Note: the PDK is modified. The flow below ran on ASAP7 with modified .lib files, in which the cells' delays, pin capacitances and power were randomly rescaled. The results are therefore not those of the original ASAP7. The other PDK files (.lef, .gds, wire RC) are unchanged.

## config.mk

```make
export PLATFORM = asap7
export DESIGN_NAME = mc_alu_controller
export DESIGN_NICKNAME = d
export VERILOG_FILES = /design/src/rtl/mc_pkg.sv /design/src/rtl/alu_funct_decoder.sv /design/src/rtl/mc_alu_controller.sv
export SDC_FILE = /design/constraint.sdc
export NUM_CORES = 1
export LEC_CHECK = 0
export BC_NLDM_LIB_FILES = /design/modified/asap7sc7p5t_AO_RVT_FF_nldm_211120.lib /design/modified/asap7sc7p5t_INVBUF_RVT_FF_nldm_220122.lib /design/modified/asap7sc7p5t_OA_RVT_FF_nldm_211120.lib /design/modified/asap7sc7p5t_SIMPLE_RVT_FF_nldm_211120.lib /design/modified/asap7sc7p5t_SEQ_RVT_FF_nldm_220123.lib
export BUFFER_PORTS_ARGS = -buffer_cell BUFx4_ASAP7_75t_R
export CAP_MARGIN = 5
export CORE_ASPECT_RATIO = 0.9
export CORE_MARGIN = 1.5
export CORE_UTILIZATION = 50
export CORNER = BC
export CTS_CLUSTER_SIZE = 10
export DETAILED_ROUTE_END_ITERATION = 8
export GPL_TIMING_DRIVEN = 1
export PLACE_DENSITY = 0.8
export SETUP_SLACK_MARGIN = 20.0
export SLEW_MARGIN = 20
export SYNTH_ARGS = -nofsm -noshare
export SYNTH_HDL_FRONTEND = slang
export SYNTH_SLANG_ARGS = --single-unit
export TNS_END_PERCENT = 30
```

## constraint.sdc

```tcl
# times in ps, capacitances in fF
create_clock -name clk -period 220 [get_ports clk]
set_input_delay 22 -clock clk [delete_from_list [all_inputs] [get_ports clk]]
set_output_delay 22 -clock clk [all_outputs]
set_load 5 [all_outputs]
```

## src/rtl/mc_pkg.sv

```systemverilog
// Shared types and encodings for the multicycle MIPS-subset control path.
package mc_pkg;

    typedef enum logic [3:0] {
        StFetch  = 4'd0,
        StDecode = 4'd1,
        StMemAdr = 4'd2,
        StMemRd  = 4'd3,
        StMemWb  = 4'd4,
        StMemWr  = 4'd5,
        StRExec  = 4'd6,
        StRWb    = 4'd7,
        StBranch = 4'd8,
        StAddiEx = 4'd9,
        StSltiEx = 4'd10,
        StIwbAdd = 4'd11,
        StIwbSlt = 4'd12,
        StJump   = 4'd13
    } state_e;

    localparam logic [5:0] OP_RTYPE = 6'b000000;
    localparam logic [5:0] OP_LW    = 6'b100011;
    localparam logic [5:0] OP_SW    = 6'b101011;
    localparam logic [5:0] OP_BEQ   = 6'b000100;
    localparam logic [5:0] OP_ADDI  = 6'b001000;
    localparam logic [5:0] OP_SLTI  = 6'b001010;
    localparam logic [5:0] OP_J     = 6'b000010;

    localparam logic [5:0] FN_ADD = 6'b100000;
    localparam logic [5:0] FN_SUB = 6'b100010;
    localparam logic [5:0] FN_AND = 6'b100100;
    localparam logic [5:0] FN_OR  = 6'b100101;
    localparam logic [5:0] FN_SLT = 6'b101010;

    localparam logic [2:0] ALU_AND = 3'b000;
    localparam logic [2:0] ALU_OR  = 3'b001;
    localparam logic [2:0] ALU_ADD = 3'b010;
    localparam logic [2:0] ALU_SUB = 3'b110;
    localparam logic [2:0] ALU_SLT = 3'b111;

    localparam logic [1:0] SRCB_RT     = 2'b00;
    localparam logic [1:0] SRCB_FOUR   = 2'b01;
    localparam logic [1:0] SRCB_IMM    = 2'b10;
    localparam logic [1:0] SRCB_IMM_SH = 2'b11;

    localparam logic [1:0] PCSRC_ALU    = 2'b00;
    localparam logic [1:0] PCSRC_ALUOUT = 2'b01;
    localparam logic [1:0] PCSRC_JUMP   = 2'b10;

endpackage

```

## src/rtl/alu_funct_decoder.sv

```systemverilog
// R-type funct field to ALU operation; unsupported functs fall back to ADD with valid low.
module alu_funct_decoder
    import mc_pkg::*;
#(
    parameter int unsigned OPW = 6
) (
    input  logic [OPW-1:0] funct,
    output logic [2:0]     operation,
    output logic           valid
);

    always_comb begin
        operation = ALU_ADD;
        valid     = 1'b1;
        case (funct)
            FN_ADD:  operation = ALU_ADD;
            FN_SUB:  operation = ALU_SUB;
            FN_AND:  operation = ALU_AND;
            FN_OR:   operation = ALU_OR;
            FN_SLT:  operation = ALU_SLT;
            default: valid = 1'b0;
        endcase
    end

endmodule

```

## src/rtl/mc_alu_controller.sv

```systemverilog
// Multicycle control FSM: sequences fetch/decode/execute/memory/writeback and drives the ALU op.
module mc_alu_controller
    import mc_pkg::*;
#(
    parameter int unsigned OPW  = 6,
    parameter int unsigned ALUW = 3
) (
    input  logic            clk,
    input  logic            rst_n,
    input  logic [OPW-1:0]  opcode,
    input  logic [OPW-1:0]  funct,
    input  logic            zero,
    input  logic            mem_ready,
    output logic [ALUW-1:0] operation,
    output logic            pc_write,
    output logic            iord,
    output logic            mem_read,
    output logic            mem_write,
    output logic            ir_write,
    output logic            reg_dst,
    output logic            mem_to_reg,
    output logic            reg_write,
    output logic            alu_src_a,
    output logic [1:0]      alu_src_b,
    output logic [1:0]      pc_src,
    output logic            illegal
);

    state_e     state_q, state_d;
    logic [2:0] fn_op;
    logic       fn_valid;

    alu_funct_decoder #(
        .OPW(OPW)
    ) u_funct_dec (
        .funct    (funct),
        .operation(fn_op),
        .valid    (fn_valid)
    );

    always_comb begin
        state_d    = state_q;
        operation  = '0;
        pc_write   = 1'b0;
        iord       = 1'b0;
        mem_read   = 1'b0;
        mem_write  = 1'b0;
        ir_write   = 1'b0;
        reg_dst    = 1'b0;
        mem_to_reg = 1'b0;
        reg_write  = 1'b0;
        alu_src_a  = 1'b0;
        alu_src_b  = SRCB_RT;
        pc_src     = PCSRC_ALU;
        illegal    = 1'b0;
        case (state_q)
            StFetch: begin
                mem_read  = 1'b1;
                alu_src_b = SRCB_FOUR;
                operation = ALU_ADD;
                // Load strobes are masked while reset is held so nothing commits mid-reset.
                ir_write  = mem_ready & rst_n;
                pc_write  = mem_ready & rst_n;
                if (mem_ready) state_d = StDecode;
            end
            StDecode: begin
                alu_src_b = SRCB_IMM_SH;
                operation = ALU_ADD;
                case (opcode)
                    OP_RTYPE:     state_d = StRExec;
                    OP_LW, OP_SW: state_d = StMemAdr;
                    OP_BEQ:       state_d = StBranch;
                    OP_ADDI:      state_d = StAddiEx;
                    OP_SLTI:      state_d = StSltiEx;
                    OP_J:         state_d = StJump;
                    default: begin
                        illegal = 1'b1;
                        state_d = StFetch;
                    end
                endcase
            end
            StMemAdr: begin
                alu_src_a = 1'b1;
                alu_src_b = SRCB_IMM;
                operation = ALU_ADD;
                if (opcode == OP_LW)      state_d = StMemRd;
                else if (opcode == OP_SW) state_d = StMemWr;
                else                      state_d = StFetch;
            end
            StMemRd: begin
                mem_read = 1'b1;
                iord     = 1'b1;
                if (mem_ready) state_d = StMemWb;
            end
            StMemWb: begin
                reg_write  = 1'b1;
                mem_to_reg = 1'b1;
                state_d    = StFetch;
            end
            StMemWr: begin
                mem_write = 1'b1;
                iord      = 1'b1;
                if (mem_ready) state_d = StFetch;
            end
            StRExec: begin
                alu_src_a = 1'b1;
                operation = fn_op;
                illegal   = ~fn_valid;
                state_d   = fn_valid ? StRWb : StFetch;
            end
            StRWb: begin
                reg_write = 1'b1;
                reg_dst   = 1'b1;
                operation = fn_op;
                state_d   = StFetch;
            end
            StBranch: begin
                alu_src_a = 1'b1;
                operation = ALU_SUB;
                pc_src    = PCSRC_ALUOUT;
                pc_write  = zero;
                state_d   = StFetch;
            end
            StAddiEx, StSltiEx: begin
                alu_src_a = 1'b1;
                alu_src_b = SRCB_IMM;
                operation = (state_q == StSltiEx) ? ALU_SLT : ALU_ADD;
                state_d   = (state_q == StSltiEx) ? StIwbSlt : StIwbAdd;
            end
            StIwbAdd, StIwbSlt: begin
                // ALU inputs held from EX so the writeback value stays stable.
                alu_src_a = 1'b1;
                alu_src_b = SRCB_IMM;
                operation = (state_q == StIwbSlt) ? ALU_SLT : ALU_ADD;
                reg_write = 1'b1;
                state_d   = StFetch;
            end
            StJump: begin
                pc_src   = PCSRC_JUMP;
                pc_write = 1'b1;
                state_d  = StFetch;
            end
            default: state_d = StFetch;
        endcase
    end

    always_ff @(posedge clk or negedge rst_n) begin
        if (!rst_n) state_q <= StFetch;
        else        state_q <= state_d;
    end

endmodule

```

## asap7_excerpts/config.mk

```make
# Excerpt of asap7/config.mk
# The design's config.mk overrides what is set with ?=.
export DONT_USE_CELLS          = *x1p*_ASAP7* *xp*_ASAP7*
export DONT_USE_CELLS          += SDF* ICG*
export MIN_ROUTING_LAYER       ?= M2
export MIN_CLK_ROUTING_LAYER   ?= M4
export MAX_ROUTING_LAYER       ?= M7
```

## asap7_excerpts/tech.lef

```lef
# Excerpt of asap7/lef/asap7_tech_1x_201209.lef
LAYER M2
  TYPE ROUTING ;
  DIRECTION HORIZONTAL ;
  WIDTH 0.018 ;
  PITCH 0.045 0.036 ;
END M2
LAYER M3
  TYPE ROUTING ;
  DIRECTION VERTICAL ;
  PITCH 0.036 ;
  WIDTH 0.018 ;
END M3
LAYER M4
  TYPE ROUTING ;
  DIRECTION HORIZONTAL ;
  PITCH 0.048 ;
  WIDTH 0.024 ;
END M4
LAYER M5
  TYPE ROUTING ;
  DIRECTION VERTICAL ;
  PITCH 0.048 ;
  WIDTH 0.024 ;
END M5
LAYER M6
  TYPE ROUTING ;
  DIRECTION HORIZONTAL ;
  PITCH 0.064 ;
  WIDTH 0.032 ;
END M6
LAYER M7
  TYPE ROUTING ;
  DIRECTION VERTICAL ;
  PITCH 0.064 ;
  WIDTH 0.032 ;
  TYPE ROUTING ;
  DIRECTION VERTICAL ;
END M7
# Excerpt of asap7/lef/asap7sc7p5t_28_R_1x_220121a.lef
SITE asap7sc7p5t
  CLASS CORE ;
  SIZE 0.054 BY 0.270 ;
END asap7sc7p5t
```

## asap7_excerpts/setRC.tcl

```tcl
# Excerpt of asap7/setRC.tcl
# Resistance in kohm and capacitance in fF, per um of wire. Final timing uses extracted values instead.
set_layer_rc -layer M2 -resistance 4.62311E-02 -capacitance 1.84542E-01
set_layer_rc -layer M3 -resistance 3.63251E-02 -capacitance 1.53955E-01
set_layer_rc -layer M4 -resistance 2.03083E-02 -capacitance 1.89434E-01
set_layer_rc -layer M5 -resistance 1.93005E-02 -capacitance 1.71593E-01
set_layer_rc -layer M6 -resistance 1.18619E-02 -capacitance 1.76146E-01
set_layer_rc -layer M7 -resistance 1.25311E-02 -capacitance 1.47030E-01
set_wire_rc -signal -resistance 3.23151E-02 -capacitance 1.73323E-01
set_wire_rc -clock -resistance 5.13971E-02 -capacitance 1.44549E-01
```

## asap7_excerpts/modified/cells.lib

```liberty
/* modified .lib (not the original values) */
/* Excerpt of the modified library that the flow read. It holds, for a selection of cell families,
   the type with the most total area after synthesis (run 1). Some cells of the worst setup path
   after synthesis (run 1) are included. Some of that path's arcs have their delay table, with only
   the index points near the path's slews and loads. The other tables are samples, cut to their
   first index points. Units and nominal conditions, the same in each file, are given once. Other
   cells, attributes and tables are omitted. */
/* /design/modified/asap7sc7p5t_AO_RVT_FF_nldm_211120.lib (modified) */
library (asap7sc7p5t_AO_RVT_FF_nldm_211120) {
  delay_model : table_lookup;
  capacitive_load_unit (1,ff);
  leakage_power_unit : "1pW";
  time_unit : "1ps";
  voltage_unit : "1V";
  nom_voltage : 0.77;
  lu_table_template (delay_template_7x7_x1) {
    variable_1 : input_net_transition;
    variable_2 : total_output_net_capacitance;
  }
  cell (AO21x1_ASAP7_75t_R) {
    area : 0.08748;
    leakage_power () {
      value : 68.8927;
    }
    pin (Y) {
      direction : output;
      function : "(A1 * A2) + (B)";
      max_capacitance : 46.08;
      timing () {
        related_pin : "A1";
        timing_sense : positive_unate;
        timing_type : combinational;
        cell_rise (delay_template_7x7_x1) {
          index_1 ("5, 10, 20");
          index_2 ("0.72, 1.44");
          values ( \
            "9.35218, 11.0775", \
            "10.0181, 11.7462", \
            "11.1206, 12.8803" \
          );
        }
      }
    }
    pin (A1) {
      direction : input;
      capacitance : 0.706809;
      rise_capacitance : 0.706809;
      fall_capacitance : 0.697221;
    }
    pin (A2) {
      direction : input;
      capacitance : 0.722957;
      rise_capacitance : 0.722957;
      fall_capacitance : 0.722761;
    }
    pin (B) {
      direction : input;
      capacitance : 0.723288;
      rise_capacitance : 0.714573;
      fall_capacitance : 0.723288;
    }
  }
}
/* /design/modified/asap7sc7p5t_INVBUF_RVT_FF_nldm_220122.lib (modified) */
library (asap7sc7p5t_INVBUF_RVT_FF_nldm_211120) {
  lu_table_template (delay_template_7x7_x1) {
    variable_1 : input_net_transition;
    variable_2 : total_output_net_capacitance;
  }
  cell (BUFx2_ASAP7_75t_R) {
    area : 0.0729;
    leakage_power () {
      value : 57.4059;
    }
    pin (Y) {
      direction : output;
      function : "A";
      max_capacitance : 92.16;
    }
    pin (A) {
      direction : input;
      capacitance : 0.536649;
      rise_capacitance : 0.536649;
      fall_capacitance : 0.536337;
    }
  }
  cell (BUFx3_ASAP7_75t_R) {
    area : 0.08748;
    pin (Y) {
      direction : output;
      function : "A";
      max_capacitance : 92.16;
      timing () {
        related_pin : "A";
        timing_sense : positive_unate;
        timing_type : combinational;
        cell_rise (delay_template_7x7_x1) {
          index_1 ("10, 20, 40");
          index_2 ("5.76, 11.52");
          values ( \
            "13.4249, 17.4583", \
            "15.4997, 19.5005", \
            "18.286, 22.3568" \
          );
        }
      }
    }
    pin (A) {
      direction : input;
      capacitance : 0.644967;
      rise_capacitance : 0.64483;
      fall_capacitance : 0.644967;
    }
  }
  cell (INVx1_ASAP7_75t_R) {
    area : 0.04374;
    leakage_power () {
      value : 16.6343;
    }
    pin (Y) {
      direction : output;
      function : "!A";
      max_capacitance : 46.08;
      timing () {
        related_pin : "A";
        timing_sense : negative_unate;
        timing_type : combinational;
        cell_fall (delay_template_7x7_x1) {
          index_1 ("5, 10, 20");
          index_2 ("2.88, 5.76");
          values ( \
            "7.10243, 11.9714", \
            "8.29988, 13.1215", \
            "10.482, 15.5119" \
          );
        }
      }
    }
    pin (A) {
      direction : input;
      capacitance : 0.635856;
      rise_capacitance : 0.635821;
      fall_capacitance : 0.635856;
    }
  }
}
/* /design/modified/asap7sc7p5t_OA_RVT_FF_nldm_211120.lib (modified) */
library (asap7sc7p5t_OA_RVT_FF_nldm_211120) {
  lu_table_template (delay_template_7x7_x1) {
    variable_1 : input_net_transition;
    variable_2 : total_output_net_capacitance;
  }
  power_lut_template (power_template_7x7_x1) {
    variable_1 : input_transition_time;
    variable_2 : total_output_net_capacitance;
  }
  cell (OA31x2_ASAP7_75t_R) {
    area : 0.2187;
    leakage_power () {
      value : 67.1721;
    }
    pin (Y) {
      direction : output;
      function : "(A1 * B1) + (A2 * B1) + (A3 * B1)";
      max_capacitance : 92.16;
      timing () {
        related_pin : "A2";
        timing_sense : positive_unate;
        timing_type : combinational;
        cell_rise (delay_template_7x7_x1) {
          index_1 ("10, 20");
          index_2 ("1.44, 2.88");
          values ( \
            "14.1149, 15.9801", \
            "16.1275, 17.969" \
          );
        }
      }
      internal_power () {
        related_pin : "B1";
        when : "(!A1 * !A2 * A3)";
        rise_power (power_template_7x7_x1) {
          index_1 ("5, 10");
          index_2 ("1.44, 2.88, 5.76");
          values ( \
            "0.180918, 0.18661, 0.194985", \
            "0.177944, 0.183541, 0.191932" \
          );
        }
      }
    }
    pin (A1) {
      direction : input;
      capacitance : 1.04524;
      rise_capacitance : 1.02584;
      fall_capacitance : 1.04524;
    }
    pin (A2) {
      direction : input;
      capacitance : 1.04985;
      rise_capacitance : 1.03282;
      fall_capacitance : 1.04985;
    }
    pin (A3) {
      direction : input;
      capacitance : 1.2398;
      rise_capacitance : 1.2398;
      fall_capacitance : 1.2381;
    }
    pin (B1) {
      direction : input;
      capacitance : 0.595095;
      rise_capacitance : 0.595095;
      fall_capacitance : 0.587045;
    }
  }
}
/* /design/modified/asap7sc7p5t_SIMPLE_RVT_FF_nldm_211120.lib (modified) */
library (asap7sc7p5t_SIMPLE_RVT_FF_nldm_250407) {
  lu_table_template (delay_template_7x7) {
    variable_1 : input_net_transition;
    variable_2 : total_output_net_capacitance;
  }
  power_lut_template (power_template_7x7) {
    variable_1 : input_transition_time;
    variable_2 : total_output_net_capacitance;
  }
  cell (AND3x1_ASAP7_75t_R) {
    area : 0.08748;
    cell_leakage_power : 54.1651;
    leakage_power () {
      value : 54.1651;
    }
    pin (Y) {
      direction : output;
      function : "(A * B * C)";
      max_capacitance : 46.08;
      timing () {
        related_pin : "A";
        timing_sense : positive_unate;
        timing_type : combinational;
        cell_rise (delay_template_7x7) {
          index_1 ("5, 10");
          index_2 ("0.72, 1.44, 2.88");
          values ( \
            "10.9034, 12.6755, 15.7014", \
            "11.7726, 13.5349, 16.5561" \
          );
        }
      }
      internal_power () {
        related_pin : "C";
        rise_power (power_template_7x7) {
          index_1 ("5, 10, 20");
          index_2 ("0.72, 1.44");
          values ( \
            "0.300564, 0.308726", \
            "0.291701, 0.299775", \
            "0.283478, 0.28876" \
          );
        }
      }
    }
    pin (A) {
      direction : input;
      capacitance : 0.679455;
      rise_capacitance : 0.678519;
      fall_capacitance : 0.679455;
    }
    pin (B) {
      direction : input;
      capacitance : 0.636945;
      rise_capacitance : 0.636945;
      fall_capacitance : 0.625327;
    }
    pin (C) {
      direction : input;
      capacitance : 0.671234;
      rise_capacitance : 0.671234;
      fall_capacitance : 0.658817;
    }
  }
  cell (NAND2x1_ASAP7_75t_R) {
    area : 0.08748;
    cell_leakage_power : 69.3717;
    leakage_power () {
      value : 69.3717;
    }
    pin (Y) {
      direction : output;
      function : "(!A) + (!B)";
      max_capacitance : 46.08;
    }
    pin (A) {
      direction : input;
      capacitance : 1.03582;
      rise_capacitance : 1.03582;
      fall_capacitance : 1.0035;
    }
    pin (B) {
      direction : input;
      capacitance : 1.03733;
      rise_capacitance : 1.03578;
      fall_capacitance : 1.03733;
    }
  }
  cell (NAND3x1_ASAP7_75t_R) {
    area : 0.16038;
    pin (Y) {
      direction : output;
      function : "(!A) + (!B) + (!C)";
      max_capacitance : 46.08;
      timing () {
        related_pin : "A";
        timing_sense : negative_unate;
        timing_type : combinational;
        cell_rise (delay_template_7x7) {
          index_1 ("20, 40, 80");
          index_2 ("1.44, 2.88");
          values ( \
            "11.2322, 14.7495", \
            "14.7763, 19.3427", \
            "20.0182, 26.0753" \
          );
        }
      }
    }
    pin (A) {
      direction : input;
      capacitance : 1.36385;
      rise_capacitance : 1.35962;
      fall_capacitance : 1.36385;
    }
    pin (B) {
      direction : input;
      capacitance : 1.32668;
      rise_capacitance : 1.32668;
      fall_capacitance : 1.2836;
    }
    pin (C) {
      direction : input;
      capacitance : 1.28007;
      rise_capacitance : 1.28007;
      fall_capacitance : 1.23236;
    }
  }
  cell (NOR2x1_ASAP7_75t_R) {
    area : 0.08748;
    cell_leakage_power : 38.0745;
    leakage_power () {
      value : 38.0745;
    }
    pin (Y) {
      direction : output;
      function : "(!A * !B)";
      max_capacitance : 46.08;
      timing () {
        related_pin : "A";
        timing_sense : negative_unate;
        timing_type : combinational;
        cell_rise (delay_template_7x7) {
          index_1 ("5, 10");
          index_2 ("0.72, 1.44");
          values ( \
            "8.03138, 10.2675", \
            "9.47399, 11.7814" \
          );
        }
      }
    }
    pin (A) {
      direction : input;
      capacitance : 0.936918;
      rise_capacitance : 0.905365;
      fall_capacitance : 0.936918;
    }
    pin (B) {
      direction : input;
      capacitance : 0.949603;
      rise_capacitance : 0.949603;
      fall_capacitance : 0.947918;
    }
  }
  cell (OR5x1_ASAP7_75t_R) {
    area : 0.11664;
    cell_leakage_power : 41.7462;
    leakage_power () {
      value : 41.7462;
    }
    pin (Y) {
      direction : output;
      function : "(A) + (B) + (C) + (D) + (E)";
      max_capacitance : 46.08;
      timing () {
        related_pin : "C";
        timing_sense : positive_unate;
        timing_type : combinational;
        cell_fall (delay_template_7x7) {
          index_1 ("5, 10, 20");
          index_2 ("2.88, 5.76");
          values ( \
            "47.5866, 58.2037", \
            "48.7617, 59.3809", \
            "50.9986, 61.6194" \
          );
        }
      }
    }
    pin (A) {
      direction : input;
      capacitance : 0.60138;
      rise_capacitance : 0.60138;
      fall_capacitance : 0.599362;
    }
    pin (B) {
      direction : input;
      capacitance : 0.553827;
      rise_capacitance : 0.541749;
      fall_capacitance : 0.553827;
    }
    pin (C) {
      direction : input;
      capacitance : 0.551702;
      rise_capacitance : 0.539039;
      fall_capacitance : 0.551702;
    }
    pin (D) {
      direction : input;
      capacitance : 0.552133;
      rise_capacitance : 0.538485;
      fall_capacitance : 0.552133;
    }
    pin (E) {
      direction : input;
      capacitance : 0.595348;
      rise_capacitance : 0.580831;
      fall_capacitance : 0.595348;
    }
  }
  cell (TIEHIx1_ASAP7_75t_R) {
    area : 0.04374;
    cell_leakage_power : 0.458368;
    leakage_power () {
      value : 0.458368;
    }
    pin (H) {
      direction : output;
      function : "1";
    }
  }
  cell (XNOR2x2_ASAP7_75t_R) {
    area : 0.16038;
    cell_leakage_power : 125.036;
    leakage_power () {
      value : 125.036;
    }
    pin (Y) {
      direction : output;
      function : "(A * B) + (!A * !B)";
      max_capacitance : 92.16;
      timing () {
        related_pin : "A";
        timing_sense : non_unate;
        timing_type : combinational;
        cell_rise (delay_template_7x7) {
          index_1 ("5, 10");
          index_2 ("1.44, 2.88, 5.76");
          values ( \
            "14.7221, 16.3319, 19.2222", \
            "15.5424, 17.1561, 20.0434" \
          );
        }
      }
    }
    pin (A) {
      direction : input;
      capacitance : 1.26622;
      rise_capacitance : 1.25872;
      fall_capacitance : 1.26622;
    }
    pin (B) {
      direction : input;
      capacitance : 1.18678;
      rise_capacitance : 1.18678;
      fall_capacitance : 1.07431;
    }
  }
}
/* /design/modified/asap7sc7p5t_SEQ_RVT_FF_nldm_220123.lib (modified) */
library (asap7sc7p5t_SEQ_RVT_FF_nldm_220123) {
  lu_table_template (delay_template_7x7) {
    variable_1 : input_net_transition;
    variable_2 : total_output_net_capacitance;
  }
  power_lut_template (passive_power_template_7x1) {
    variable_1 : input_transition_time;
  }
  cell (DFFASRHQNx1_ASAP7_75t_R) {
    area : 0.37908;
    leakage_power () {
      value : 144.91;
    }
    pin (QN) {
      direction : output;
      function : "IQN";
      max_capacitance : 46.08;
      timing () {
        related_pin : "CLK";
        timing_sense : non_unate;
        timing_type : rising_edge;
        cell_rise (delay_template_7x7) {
          index_1 ("5, 10, 20");
          index_2 ("0.72, 1.44");
          values ( \
            "38.0522, 41.6901", \
            "39.6128, 43.261", \
            "42.4018, 46.0505" \
          );
        }
      }
    }
    pin (CLK) {
      direction : input;
      capacitance : 0.432711;
      rise_capacitance : 0.432711;
      fall_capacitance : 0.432544;
      internal_power () {
        when : "(!D * !RESETN * !SETN * !QN)";
        rise_power (passive_power_template_7x1) {
          index_1 ("5, 10");
          values ( \
            "0.351225, 0.346143" \
          );
        }
      }
    }
    pin (D) {
      direction : input;
      capacitance : 0.536149;
      rise_capacitance : 0.536149;
      fall_capacitance : 0.533639;
    }
    pin (RESETN) {
      direction : input;
      capacitance : 0.690502;
      rise_capacitance : 0.690502;
      fall_capacitance : 0.688261;
    }
    pin (SETN) {
      direction : input;
      capacitance : 1.00144;
      rise_capacitance : 0.999415;
      fall_capacitance : 1.00144;
    }
    ff (IQN,IQNN) {
      clear : "!SETN";
      clocked_on : "CLK";
      next_state : "!D";
      preset : "!RESETN";
    }
  }
}
```

The following results are with the modified .lib, not the original.
The excerpt's cells in the synthesized netlist (run 1)
{"lib_cell": "DFFASRHQNx1", "n": 4, "total_area_um2": 1.516}
{"lib_cell": "AND3x1", "n": 13, "total_area_um2": 1.137}
{"lib_cell": "OA31x2", "n": 4, "total_area_um2": 0.875}
{"lib_cell": "AO21x1", "n": 7, "total_area_um2": 0.612}
{"lib_cell": "NAND2x1", "n": 6, "total_area_um2": 0.525}
{"lib_cell": "INVx1", "n": 11, "total_area_um2": 0.481}
{"lib_cell": "XNOR2x2", "n": 3, "total_area_um2": 0.481}
{"lib_cell": "OR5x1", "n": 4, "total_area_um2": 0.467}
{"lib_cell": "BUFx2", "n": 6, "total_area_um2": 0.437}
{"lib_cell": "NOR2x1", "n": 4, "total_area_um2": 0.350}
{"lib_cell": "NAND3x1", "n": 2, "total_area_um2": 0.321}
{"lib_cell": "BUFx3", "n": 1, "total_area_um2": 0.087}
{"lib_cell": "TIEHIx1", "n": 1, "total_area_um2": 0.044}
{"lib_cell": "types not in the excerpt (16)", "n": 38, "total_area_um2": 4.257}
{"lib_cell": "total", "n": 104, "total_area_um2": 11.591}

Slew, load and delay along the worst setup path after synthesis (run 1)
OpenSTA, ideal clock, no wires.
{"block": "synth_path_start", "path_type": "register -> register", "launch_clk_at_ps": 0.0}
{"lib_cell": "DFFASRHQNx1", "arc": "CLK -> QN", "edge_in_out": "rise -> rise", "input_transition_ps": 0.0, "fanout": 1, "load_cap_fF": 0.64, "cell_delay_ps": 36.1}
{"lib_cell": "BUFx3", "arc": "A -> Y", "edge_in_out": "rise -> rise", "input_transition_ps": 13.3, "fanout": 8, "load_cap_fF": 6.69, "cell_delay_ps": 14.8}
{"lib_cell": "INVx1", "arc": "A -> Y", "edge_in_out": "rise -> fall", "input_transition_ps": 12.6, "fanout": 6, "load_cap_fF": 4.49, "cell_delay_ps": 11.6}
{"lib_cell": "OR5x1", "arc": "C -> Y", "edge_in_out": "fall -> fall", "input_transition_ps": 17.6, "fanout": 4, "load_cap_fF": 4.12, "cell_delay_ps": 55.0}
{"lib_cell": "NAND3x1", "arc": "A -> Y", "edge_in_out": "fall -> rise", "input_transition_ps": 35.9, "fanout": 2, "load_cap_fF": 2.07, "cell_delay_ps": 15.9}
{"lib_cell": "OA31x2", "arc": "A2 -> Y", "edge_in_out": "rise -> rise", "input_transition_ps": 19.0, "fanout": 1, "load_cap_fF": 0.54, "cell_delay_ps": 14.8}
{"block": "synth_capture", "arrival_time_ps": 148.2, "required_ps": 205.1, "slack_ps": 56.9}

The following results are with the modified .lib, not the original.
==> impl_metrics.json, run 1 <==
{
  "cts.sinks": 4,
  "drc": 0,
  "final.setup_skew_ps": 0.8902,
  "placedCellCount": 168,
  "num_vias": 1132,
  "postCtsSetupRepairBufs": 0,
  "wl_m2_um": 110,
  "ant_nets": 0,
  "power_leakage_nw": 7.309,
  "dpl_cell_area_um2": 15.75,
  "synth.top_cells.by_count": "AND3x1, INVx1, AO21x1",
  "ys_ff_latch": 4,
  "fin_crit_ps": 186.6,
  "final_area_um2": 16.04,
  "crit_family": "flip-flops",
  "ys_warn_count": 1,
  "cp.arrival_ps": 165,
  "portBuffers": 32,
  "drt_wl_total_um": 288,
  "chipWidth_um": 8.075,
  "reg2reg_depth": 4,
  "rsz0062_at_grt": "no",
  "route.detailed.wl_per_inst_um": 1.674,
  "fin_setup_tns_ps": 0,
  "start_kind": "flop",
  "hold_viol": 0,
  "diodes": 0,
  "rr_startpoint": "state_q[2]",
  "max_stage_delay_ps": 47,
  "ctsRootBufferMaster": "BUFx2",
  "critPathMaxFanout": 16,
  "r2r-end": "state_q[1]",
  "cap_violations": 0,
  "wl_m3_um": 136,
  "grt_max_degree": 17,
  "ctsResizeCount": 0,
  "p_total_mw": 0.5027,
  "cts.clk_slew.worst_paths_ps": 6,
  "dieArea_um2": 61.11,
  "status": "finished clean",
  "grt_pass1_wl_um": 479,
  "drt_iter0_markers": 33,
  "largest_reg_flops": 4,
  "wl_m4_um": 28,
  "yosys.area.top_type": "DFFASRHQNx1",
  "max_clock_freq_ghz": 5.360,
  "cts-htree-levels": 1,
  "worstMarginPinSlew_ps": 40.98,
  "fin_crit_sh_pct": 84.81,
  "drive_above_1_share_pct": 49.29,
  "dp_hpwl_um": 235.1,
  "yosys-top-cells-area": "DFFASRHQNx1, AND3x1, OA31x2, AO21x1, AND2x2",
  "place_congestion": 0.5055,
  "p_per_area_nw_per_um2": 31340,
  "top_register": "state_q",
  "fp.dieH_um": 7.568,
  "slew-limit-headroom_pct": 87.19,
  "clock_latency_ps": 19,
  "final-instance-count-excl-fill": 172,
  "final_nets": 158,
  "crit_path_end_kind": "output port",
  "ys.flop_type": "DFFASRHQNx1",
  "crit_path_top_delay_cell": "DFFASRHQNx1",
  "core_area_um2": 21.70,
  "min_path_type": "in -> async",
  "synth_top_area_share_pct": 13.08,
  "cts_inserted_buffers": 3,
  "synth.cell_area_um2": 11.59,
  "synthArstFlopShare_pct": 100.0,
  "placementRows": 16,
  "clock_path_buffers": 2,
  "syn_area_per_cell_um2": 0.1115,
  "required_ps": 198,
  "slew_violations": 0,
  "ir_drop_mv": 12.57,
  "cp_num_buf_inv": 2,
  "dr.pass1.iters": 3,
  "reg_top3": "state_q x4",
  "finalSetupViolCount": 0,
  "start_util_pct": 53.43,
  "synth_cells": 104,
  "grt_usage_pct": 5.792,
  "yosysMostFrequentCell": "AND3x1",
  "io-pin-count": 33,
  "grt-ovfl-total": 0,
  "r2r_slack_ps": 52,
  "grt_pass1_vias": 1020,
  "cts_tree": "built",
  "area_delta_synth_final_pct": 38.37,
  "ys_types": 29,
  "synth-seq-area-share_pct": 13.08,
  "utilization_pct": 73.92,
  "crit_chain": "BUFx3 -> AND2x2 -> AND4x1 -> AO21x1 -> OR2x2 -> BUFx4",
  "viasPerCell": 6.581,
  "path_class": "reg -> out"
}
logic make-up after synthesis:
group,Yosys count,synth area share (%)
other,1,0.3774
XOR/XNOR,5,6.918
AO/OA/AOI/OAI,25,27.67
AND/OR/NAND/NOR,50,42.77
buffers and inverters,19,9.182
flip-flops,4,13.08
cell usage in the layout (no fill, tap or decap), types with 6 or more instances in the layout:
master	n
AND2x2	6
AND3x1	13
AO21x1	7
BUFx4	32
INVx1	11
NAND2x1	6
layer usage:
metal | global-route usage (%) | share of wire [%]
M2 | 12.97 | 38
M3 | 11.02 | 47
M4 | 1.773 | 9.7
M5 | 2.456 | 4.5
M6 | 0 | 0
M7 | 0 | 0
worst max-delay path by stage:
stage	cells past startpoint	slack, ps	to	start
final	6	33	pc_write	state_q[0]
after detailed placement	6	55	pc_write	state_q[0]
after global routing	6	29	pc_write	state_q[0]
after global placement	6	56	pc_write	state_q[0]
after CTS	6	35	pc_write	state_q[0]
after floorplan	5	57	state_q[1]	state_q[2]
power by group:
part / internal (mW) / leakage [nW] / switching (mW) / total [mW]
clock network: 0.0191 / 0.0861 / 0.0103 / 0.0294
logic: 0.189 / 6.89 / 0.236 / 0.425
registers: 0.0399 / 0.331 / 0.00831 / 0.0482
total: 0.248 / 7.31 / 0.255 / 0.503
metrics by stage:
step	hold slack [ps]	setup WS [ps]
2_1_floorplan	4.590	56.85
3_3_place_gp	16.13	55.81
3_5_place_dp	16.42	55.01
4_1_cts	4.594	35.15
5_1_grt	4.593	29.35
6_report	4.727	33.42
layout make-up:
class | count | area [µm²]
multi-input combinational | 80 | 8.967
sequential | 4 | 1.516
tie | 4 | 0.1750
timing repair buffer | 37 | 3.689
fill | 138 | 5.657
clock buffer | 3 | 0.2187
tap | 32 | 0.9331
inverter | 12 | 0.5395
timing repair:
| item | 4_1_cts | 5_1_grt |
|---|---|---|
| setup endpoints to repair | 0 | 0 |
| hold buffers | 1 | 0 |
| hold endpoints to repair | 4 | 0 |
Power figures use the tool's default switching activity.
==> run 2: changes to the inputs <==
--- a/config.mk
+++ b/config.mk
@@ -10,12 +10,12 @@
 export CAP_MARGIN = 5
 export CORE_ASPECT_RATIO = 0.9
 export CORE_MARGIN = 1.5
-export CORE_UTILIZATION = 50
+export CORE_UTILIZATION = 45
 export CORNER = BC
 export CTS_CLUSTER_SIZE = 10
 export DETAILED_ROUTE_END_ITERATION = 8
 export GPL_TIMING_DRIVEN = 1
-export PLACE_DENSITY = 0.8
+export PLACE_DENSITY = 0.77
 export SETUP_SLACK_MARGIN = 20.0
 export SLEW_MARGIN = 20
 export SYNTH_ARGS = -nofsm -noshare
==> constraint.sdc (replaced) <==
# times in ps, capacitances in fF
create_clock -name clk -period 160 [get_ports clk]
set_input_delay 16 -clock clk [delete_from_list [all_inputs] [get_ports clk]]
set_output_delay 16 -clock clk [all_outputs]
set_load 5 [all_outputs]
The following results are with the modified .lib, not the original.
==> impl_metrics.json, run 2 (synthesis gave the netlist of run 1 again) <==
{
  "fp.dieH_um": 7.814,
  "power_leakage_nw": 12.27,
  "dieArea_um2": 65.24,
  "rsz0062_at_grt": "yes",
  "drt_wl_total_um": 494,
  "p_per_area_nw_per_um2": 50350,
  "grt_pass1_vias": 1276,
  "final_nets": 192,
  "dr.pass1.iters": 2,
  "slew_violations": 0,
  "p_total_mw": 1.092,
  "ctsRootBufferMaster": "BUFx2",
  "chipWidth_um": 8.349,
  "n_fill_cell": 87,
  "grt-ovfl-total": 0,
  "status": "finished, violations left",
  "grt_max_degree": 11,
  "top_register": "state_q",
  "place_congestion": 0.5129,
  "final_common_cell": "BUFx6f",
  "hold_ws_ps": 7.767,
  "drt_iter0_markers": 17,
  "min_path_type": "in -> async",
  "slew-limit-headroom_pct": 89.87,
  "cts_inserted_buffers": 3,
  "diodes": 0,
  "cts.clk_slew.worst_paths_ps": 7,
  "path_class": "reg -> out",
  "fin_crit_sh_pct": 103.9,
  "violations": "setup timing",
  "clock_latency_ps": 20,
  "critPathMaxFanout": 6,
  "reg2reg_depth": 5,
  "required_ps": 144,
  "cap_violations": 0,
  "ant_nets": 0,
  "largest_reg_flops": 4,
  "drive_above_1_share_pct": 63.22,
  "start_kind": "flop",
  "clock_path_buffers": 2,
  "core_area_um2": 24.29,
  "final-instance-count-excl-fill": 208,
  "hold_viol": 0,
  "dp_hpwl_um": 265,
  "fin_crit_ps": 166.3,
  "max_clock_freq_ghz": 6.014,
  "cts.sinks": 4,
  "dpl_cell_area_um2": 16.87,
  "area_delta_synth_final_pct": 87.17,
  "setup_slack_ps": -6.271,
  "io-pin-count": 33,
  "most-common-layout-cells": "BUFx6f, BUFx4, BUFx3",
  "reg_top3": "state_q x4",
  "start_util_pct": 47.72,
  "portBuffers": 32,
  "final_area_um2": 21.70,
  "placedCellCount": 179,
  "cts-htree-levels": 1,
  "route.detailed.wl_per_inst_um": 2.375,
  "drc": 0,
  "num_vias": 1433,
  "cts_tree": "built",
  "final.setup_skew_ps": 1.124,
  "ir_drop_mv": 25.12,
  "finalSetupViolCount": 8,
  "placementRows": 17,
  "rr_startpoint": "state_q[0]",
  "r2r_slack_ps": -6,
  "crit_path_end_kind": "output port",
  "worstMarginPinSlew_ps": 32.42,
  "r2r-end": "state_q[0]",
  "grt_pass1_wl_um": 642,
  "grt_usage_pct": 7.873,
  "viasPerCell": 6.889,
  "cp.arrival_ps": 150
}
[run 2: changes by cell type in the layout (fill, tap and decap cells not counted), sizes merged]
cell	change
BUF	+34
[run 2: cell type report]
cell class,instances,area (µm²),share of cell area (%)
Timing Repair Buffer,71,8.529,39.31
Inverter,12,0.6269,2.890
Tap cell,34,0.9914,4.570
Sequential cell,4,1.516,6.989
Tie cell,4,0.1750,0.8065
Multi-Input combinational cell,80,9.637,44.42
Clock buffer,3,0.2187,1.008
[run 2: worst max path at each step]
stage | start | to | slack (ps)
2_1_floorplan | state_q[2] | state_q[1] | -3
3_3_place_gp | state_q[2] | state_q[1] | 2
3_5_place_dp | state_q[2] | state_q[0] | -0.6
4_1_cts | state_q[0] | state_q[1] | -3
5_1_grt | state_q[1] | operation[0] | -10
6_report | state_q[1] | operation[0] | -6
[run 2: worst max-delay path: stages (launching register included)]
cell and delay, ps:
DFFASRHQNx1 47, BUFx6f 13, INVx4 4, BUFx6f 9, AND3x4 13, AO32x1 16
AO21x1 14, BUFx6f 11
[run 2: report_power, final]
| part | leakage [nW] | switching, mW | internal, mW |
|---|---|---|---|
| registers | 0.331 | 0.00987 | 0.0548 |
| logic | 11.9 | 0.441 | 0.542 |
| clock network | 0.0861 | 0.0183 | 0.0264 |
| total | 12.3 | 0.469 | 0.623 |
[run 2: layer usage]
metal	vias up	global-route usage (%)	part of all wire [%]	wire [µm]
M5	0	3.279	5.7	28
M1	519	-	-	-
M2	749	16.32	34	166
M3	142	16.36	49	241
M7	-	0	0	0
M6	0	0	0	0
M4	23	2.159	12	57
[run 2: metrics by stage]
step	setup slack (ps)	util (%)	setup TNS (ps)
after floorplan	-2.836	-	-5.670
after global placement	2.096	69.45	0
after detailed placement	-0.5746	69.45	-1.121
after CTS	-2.543	84.57	-4.684
after global routing	-9.513	89.32	-49.11
final	-6.271	89.32	-23.82
[run 2: repair_timing]
action / in CTS / in global routing
setup buffers: 17 / 7
resized for setup: 59 / 12
hold buffers: 2 / 0
endpoints found under the setup margin: 19 / 20
endpoints found under the hold margin: 4 / 0
pin swaps: 18 / 17
